File: config.mk
export PLATFORM = ihp-sg13g2
export DESIGN_NAME = hex_display_mux
export DESIGN_NICKNAME = d
export VERILOG_FILES = /design/src/rtl/hex_display_mux.sv
export SDC_FILE = /design/constraint.sdc
export NUM_CORES = 1
export LEC_CHECK = 0
export CORE_UTILIZATION = 60
export CTS_CLUSTER_DIAMETER = 100
export CTS_CLUSTER_SIZE = 6
export DETAILED_ROUTE_END_ITERATION = 8
export DONT_BUFFER_PORTS = 1
export HOLD_SLACK_MARGIN = 0.12
export PLACE_DENSITY = 0.76
export SLEW_MARGIN = 20
export SYNTH_ARGS = -nofsm -noshare
export SYNTH_HDL_FRONTEND = slang
export SYNTH_SLANG_ARGS = --single-unit
export TNS_END_PERCENT = 10
File: constraint.sdc
create_clock -name clk -period 2.4 [get_ports clk]
set_clock_uncertainty 0.1 [all_clocks]
set_input_delay 0.24 -clock clk [delete_from_list [all_inputs] [get_ports clk]]
set_output_delay 0.24 -clock clk [all_outputs]
set_load 0.05 [all_outputs]
File: src/rtl/hex_display_mux.sv
// Time-multiplexed hex display driver: shadowed value/dp, per-digit scan,
// leading-zero blanking and whole-display blink, all outputs registered.
module hex_display_mux #(
    parameter int unsigned NUM_DIGITS  = 4,
    parameter int unsigned REFRESH_DIV = 50000,
    parameter int unsigned BLINK_SCANS = 64
) (
    input  logic                    clk,
    input  logic                    rst_n,
    input  logic [4*NUM_DIGITS-1:0] value,
    input  logic                    load,
    input  logic [NUM_DIGITS-1:0]   dp_in,
    input  logic                    blank_lz,
    input  logic                    blink_en,
    output logic [6:0]              seg,
    output logic                    dp,
    output logic [NUM_DIGITS-1:0]   an
);

    localparam int unsigned VW = 4 * NUM_DIGITS;
    localparam int unsigned RW = (REFRESH_DIV > 1) ? $clog2(REFRESH_DIV) : 1;
    localparam int unsigned IW = (NUM_DIGITS > 1)  ? $clog2(NUM_DIGITS)  : 1;
    localparam int unsigned SW = (BLINK_SCANS > 1) ? $clog2(BLINK_SCANS) : 1;

    logic [RW-1:0]         ref_cnt_q, ref_cnt_d;
    logic [IW-1:0]         idx_q, idx_d;
    logic [SW-1:0]         scan_cnt_q, scan_cnt_d;
    logic                  blink_phase_q, blink_phase_d;
    logic [VW-1:0]         shadow_val_q, shadow_val_d;
    logic [NUM_DIGITS-1:0] shadow_dp_q, shadow_dp_d;
    logic [6:0]            seg_q, seg_d;
    logic                  dp_q, dp_d;
    logic [NUM_DIGITS-1:0] an_q, an_d;

    logic                  ref_wrap;
    logic                  idx_wrap;
    logic                  zero_above;
    logic [NUM_DIGITS-1:0] lz;
    logic [3:0]            cur_nib;
    logic                  cur_dp;
    logic                  cur_blank;
    logic                  hide;

    function automatic logic [6:0] glyph(input logic [3:0] nib);
        case (nib)
            4'h0:    glyph = 7'b1000000;
            4'h1:    glyph = 7'b1111001;
            4'h2:    glyph = 7'b0100100;
            4'h3:    glyph = 7'b0110000;
            4'h4:    glyph = 7'b0011001;
            4'h5:    glyph = 7'b0010010;
            4'h6:    glyph = 7'b0000010;
            4'h7:    glyph = 7'b1111000;
            4'h8:    glyph = 7'b0000000;
            4'h9:    glyph = 7'b0011000;
            4'hA:    glyph = 7'b0001000;
            4'hB:    glyph = 7'b0000011;
            4'hC:    glyph = 7'b1000110;
            4'hD:    glyph = 7'b0100001;
            4'hE:    glyph = 7'b0000110;
            default: glyph = 7'b0001110;
        endcase
    endfunction

    // Scan timing: refresh divider, digit index, scan counter and blink phase
    always_comb begin
        ref_wrap      = (ref_cnt_q == RW'(REFRESH_DIV - 1));
        idx_wrap      = (idx_q == IW'(NUM_DIGITS - 1));
        ref_cnt_d     = ref_wrap ? '0 : ref_cnt_q + RW'(1);
        idx_d         = idx_q;
        scan_cnt_d    = scan_cnt_q;
        blink_phase_d = blink_phase_q;
        if (ref_wrap) begin
            idx_d = idx_wrap ? '0 : idx_q + IW'(1);
            if (idx_wrap) begin
                if (scan_cnt_q == SW'(BLINK_SCANS - 1)) begin
                    scan_cnt_d    = '0;
                    blink_phase_d = ~blink_phase_q;
                end else begin
                    scan_cnt_d = scan_cnt_q + SW'(1);
                end
            end
        end
        shadow_val_d = load ? value : shadow_val_q;
        shadow_dp_d  = load ? dp_in : shadow_dp_q;
    end

    // Output path: leading-zero mask, digit select and glyph decode
    always_comb begin
        zero_above = 1'b1;
        lz         = '0;
        for (int i = int'(NUM_DIGITS) - 1; i > 0; i--) begin
            zero_above = zero_above & (shadow_val_q[4*i +: 4] == 4'h0);
            lz[i]      = blank_lz & zero_above;
        end

        cur_nib   = 4'h0;
        cur_dp    = 1'b0;
        cur_blank = 1'b0;
        an_d      = '1;
        for (int i = 0; i < int'(NUM_DIGITS); i++) begin
            if (idx_q == IW'(i)) begin
                cur_nib   = shadow_val_q[4*i +: 4];
                cur_dp    = shadow_dp_q[i];
                cur_blank = lz[i];
                an_d[i]   = 1'b0;
            end
        end

        hide  = cur_blank | (blink_en & blink_phase_q);
        seg_d = hide ? 7'b1111111 : glyph(cur_nib);
        dp_d  = hide | ~cur_dp;
    end

    always_ff @(posedge clk) begin
        if (!rst_n) begin
            ref_cnt_q     <= '0;
            idx_q         <= '0;
            scan_cnt_q    <= '0;
            blink_phase_q <= 1'b0;
            shadow_val_q  <= '0;
            shadow_dp_q   <= '0;
            seg_q         <= 7'b1111111;
            dp_q          <= 1'b1;
            an_q          <= '1;
        end else begin
            ref_cnt_q     <= ref_cnt_d;
            idx_q         <= idx_d;
            scan_cnt_q    <= scan_cnt_d;
            blink_phase_q <= blink_phase_d;
            shadow_val_q  <= shadow_val_d;
            shadow_dp_q   <= shadow_dp_d;
            seg_q         <= seg_d;
            dp_q          <= dp_d;
            an_q          <= an_d;
        end
    end

    assign seg = seg_q;
    assign dp  = dp_q;
    assign an  = an_q;

endmodule

Yosys cells after proc, flatten, opt, wreduce, memory -nomap -nowiden
Memories as Yosys holds them, arrays and structs flattened. A register that Yosys moved wholly into a read port is not among the register bits.
Index checks and enable logic that the tools add are counted.
{"block": "totals", "latchBits": 0, "in_bits": 25, "output_inout_bits": 12, "word_cells": 53, "rom_bits": 112, "ff_bits": 50, "mem_bits_rw": 0, "n_memories": 1}
{"block": "op_classes", "n_eq_ne": 5, "bitwise_logic": 11, "muxes": 17, "shift": 0, "n_div": 0, "magnitude_cmp": 0, "mul": 0, "n_reduce_logical": 8, "add_sub_neg": 3}
{"memory": "(no name shown)", "words": 16, "word_bits": 7, "read_ports": 1, "rd_ports_with_merged_regs": 1, "wr": 0, "line": "45", "rtl": "case (nib)"}
{"operator": "adder 16 x 1 -> 16 bit (second input constant)", "n": 1}
{"operator": "== test 16 bit (second input constant)", "n": 1}
{"operator": "2-to-1 mux 4 bit", "n": 4}
{"operator": "logical NOT 4 bit", "n": 3}
{"operator": "2-to-1 mux 1 bit", "n": 11}
{"operator": "adder 6 x 1 -> 6 bit (second input constant)", "n": 1}
{"operator": "bitwise AND 1 bit", "n": 6}
{"operator": "== test 6 bit (second input constant)", "n": 1}
{"operator": "2-to-1 mux 6 bit", "n": 1}
{"operator": "== test 2 bit (second input constant)", "n": 2}
{"operator": "OR reduction 2 bit", "n": 2}
{"operator": "NOT 1 bit", "n": 3}
{"operator": "AND reduction 3 bit", "n": 1}
{"operator": "adder 2 x 1 -> 2 bit (second input constant)", "n": 1}
{"operator": "== test 2 x 1 -> 1 bit (second input constant)", "n": 1}
{"operator": "logical NOT 2 bit", "n": 1}
{"operator": "2-to-1 mux 2 bit", "n": 1}
{"operator": "OR 1 bit", "n": 2}
{"operator": "AND reduction 2 bit", "n": 1}

Longest topological paths before layout
{"block": "depth", "word_depth": 9, "mapped_depth": 7, "mapped_depth_nobuf": 5}

Worst setup path after synthesis
OpenSTA, ideal clock, no wires.
{"block": "synth_timing", "kind": "register to register", "startpoint": "reg ref_cnt_q[0]", "endpoint": "reg scan_cnt_q[4]", "stages_incl_launch_ff": 7, "setup_ns": 0.118, "path_buffers": 1, "arrival_time_ns": 1.101, "synth_period_minus_slack_ns": 1.319, "setup_slack_ns": 1.081, "required_ns": 2.182, "cell_sequence": "dfrbpq_1 -> and4_2 -> nand4_1 -> buf_4 -> nor4_2 -> nand3_1 -> mux2_1"}
{"block": "synth_between", "elab_chain_cells": 2}
{"element": "start, declared", "line": "25", "rtl": "logic [RW-1:0] ref_cnt_q, ref_cnt_d;"}
{"element": "start signal, assigned", "line": "127", "rtl": "ref_cnt_q <= ref_cnt_d;"}
{"element": "== test 16 bit", "line": "67", "rtl": "ref_wrap = (ref_cnt_q == RW'(REFRESH_DIV - 1));"}
{"element": "AND reduction 2 bit (no source line)"}
{"element": "end signal, assigned", "line": "129", "rtl": "scan_cnt_q <= scan_cnt_d;"}
{"element": "end, declared", "line": "27", "rtl": "logic [SW-1:0] scan_cnt_q, scan_cnt_d;"}
No other way between the ends.
A chain may end at the register's enable or synchronous reset.

Worst setup path after layout
{"block": "layout_timing", "startpoint": "reg ref_cnt_q[0]", "endpoint": "reg ref_cnt_q[10]"}
{"block": "layout_between", "elab_chain_cells": 2, "word_cells_on_any_way": 3, "classes_between": "add/sub: 1; eq/ne: 1; reduce/logical: 1"}
{"element": "branches (longest 2 deep; another with adder 16 x 1 -> 16 bit)"}
Parallel ways; which one is timed is not known.

==> flow_metrics.tcl <==
set metrics [dict create \
    finalHoldViolations 0 \
    die_h_um 128 \
    whs_endpoint "seg[5]" \
    required_ns 2.51 \
    worstMarginPinSlew_ns 0.332 \
    io_buffers 0 \
    max_stage_delay_ns 0.30 \
    fin_crit_sh 0.666 \
    cts.sinks 57 \
    place_area_um2 5460 \
    stdcell_count 384 \
    cts_tree "done" \
    grt_use_total 0.0802 \
    drv_cap 0 \
    fill_cells 309 \
    cp.buffers_inverters 2 \
    start_kind "flop" \
    slew_headroom 0.867 \
    violations "fanout limit" \
    slew_viol_final 0 \
    place.gp.congestion 0.474 \
    ys_ff_latch 57 \
    slowest_stage "o21ai_1" \
    layout_common_cells "dfrbpq_1, tiehi, dlygate4sd3_1, and2_1, mux2_1" \
    initial_core_util 0.618 \
    yosys_warnings 1 \
    cp_max_fo 8 \
    postCtsSetupBuffers 0 \
    clockBufferDepth 2 \
    antenna_found_initial 0 \
    grt_pass1_wl_um 13800 \
    io-pin-count 37 \
    syn_inst 265 \
    hold_path.class "in2reg" \
    wl_um 8920 \
    grt_pass1_vias 2047 \
    drive_above_1_share 0.0521 \
    setup_tns_ns 0 \
    drt_iter0_markers 152 \
    antenna_cells 0 \
    cp.arrival_ns 1.71 \
    grt_max_degree 39 \
    r2r_cells 6 \
    dp.cells 313 \
    synth.avg_cell_area_um2 19.5 \
    status "complete, but fails checks" \
    die_width_um 128 \
    crit_chain "and4_2 -> nand4_1 -> buf_1 -> o21ai_1 -> buf_1 -> nor2_1" \
    setup_viol 0 \
    finalCriticalPeriod_ns 1.60 \
    hpwl_um 5650 \
    via_per_inst 5.45 \
    drv_fanout 1 \
    area_delta_synth_final_pct 27.8 \
    hp-start "blink_en" \
    worstReg2RegStart "ref_cnt_q[0]" \
    reg2reg_to "ref_cnt_q[10]" \
    top_usage_layer "Metal2" \
    clk_latency_ns 0.33 \
    synthDistinctLibCells 29 \
    synthesis.area_um2 5170 \
    cp-end-kind "flop" \
    rsz0062_at_grt "false" \
    crit_top_cell "buf_1" \
    dieArea_um2 16300 \
    firstDrtPassIters 4 \
    ys_seq_area_frac 0.541 \
    taps 0 \
    htree_levels 4 \
    ant_nets 0 \
    wl_per_cell_um 23.2 \
    cts-root-buf "buf_4" \
    num_rows 24 \
    finalNetCount 404 \
    overflow 0 \
    grtUsagemetal4 0 \
    fin_area_um2 6600 \
    p_leak_nw 162 \
    clkTransAtPathRegs_ns 0.03 \
    metal2_usage 0.226 \
    vias 2094 \
    rrSetupSlack_ns 0.80 \
    fmaxAchievable_ghz 0.626 \
    path_delay_family "simple AND/OR/NAND/NOR gates" \
    numCtsBuffers 17 \
    core_um2 8360 \
    fin_util 0.789 \
    powerDensity_nw_per_um2 345 \
    crit_type "reg2reg" \
    grt_use_metal3 0.110 \
    vdd_drop_max_mv 3.48 \
    hold_depth 4 \
    route.detailed.drc 0 \
    ys.flop_type "dfrbpq_1" \
]
## worst register-to-register path, stage by stage (launching register included)
cell      delay (ns)
dfrbpq_1        0.24
and4_2          0.25
nand4_1         0.13
buf_1           0.17
o21ai_1         0.30
buf_1           0.22
nor2_1          0.07
## state kept, by name, summed over array words and instances (netlist names)
signal	count
blink_phase_q	1
scan_cnt_q	6
idx_q	2
ref_cnt_q	16
shadow_val_q	16
shadow_dp_q	4
an	4
seg	7
dp	1
## metrics by stage
stage,setup slack [ns],hold WS [ns],total power [mW]
finish,0.802,0.176,2.28
global route,0.668,0.171,2.34
CTS,0.785,0.156,2.27
detailed placement,0.797,0.217,1.43
global placement,0.874,0.197,1.43
floorplan,1.08,0.193,1.42
## report_power, final
group	switching [mW]	total [mW]	internal, mW
Sequential	0.0340	1.34	1.31
Combinational	0.0522	0.141	0.0883
Clock	0.282	0.792	0.510
Total	0.369	2.28	1.91
## cells by family after synthesis
| kind of cell | after synthesis | synth area share |
|---|---|---|
| muxes | 27 | 0.114 |
| other | 1 | 0.00140 |
| xor gates and xnor gates | 22 | 0.0618 |
| DFF | 57 | 0.541 |
| and+or+nand+nor | 125 | 0.222 |
| AOI/OAI and AO/OA | 11 | 0.0200 |
| buffers and inverters | 22 | 0.0400 |
## synthesized netlist by cell type, types with 6 or more instances
library cell | number | area share
xnor2_1 | 9 | 0.025
nand2_1 | 17 | 0.024
dfrbpq_1 | 57 | 0.54
nor2_1 | 20 | 0.028
and2_1 | 32 | 0.056
nor3_1 | 8 | 0.014
a21oi_1 | 6 | 0.011
xor2_1 | 13 | 0.037
nand4_1 | 8 | 0.017
buf_1 | 8 | 0.011
mux2_1 | 22 | 0.077
nand3_1 | 14 | 0.025
## final cells by class
type                            instances  area (µm²)  area share
Multi-Input combinational cell        185        2160       0.327
Sequential cell                        57        2790       0.423
Clock inverter                          7        38.1     0.00577
Clock buffer                           17         392      0.0594
Inverter                                5        27.2     0.00412
Timing Repair Buffer                   56         778       0.118
Tie cell                               57         414      0.0627
## routing by layer
layer | part of all wire | up-vias | wire length [µm]
Metal3 | 0.38 | 47 | 3430
Metal2 | 0.59 | 920 | 5250
Metal4 | 0.027 | 0 | 241
Metal5 | 0 | - | 0
Metal1 | - | 1127 | -
## repair_timing
action,CTS,global route
endpoints found under the setup margin,0,0
hold endpoints to repair,49,0
hold buffers,41,0
gates resized for setup,0,0
## how the worst max path moves through the flow
stage | startpoint | endpoint | slack (ns) | depth (start not counted)
after floorplan | ref_cnt_q[0] | scan_cnt_q[4] | 1.08 | 6
after global placement | ref_cnt_q[0] | ref_cnt_q[12] | 0.87 | 6
after detailed placement | ref_cnt_q[0] | ref_cnt_q[10] | 0.80 | 6
after CTS | ref_cnt_q[0] | ref_cnt_q[10] | 0.78 | 6
after global routing | ref_cnt_q[0] | ref_cnt_q[5] | 0.67 | 6
final | ref_cnt_q[0] | ref_cnt_q[10] | 0.80 | 6
No activity file was read; power rests on OpenSTA's default activity.
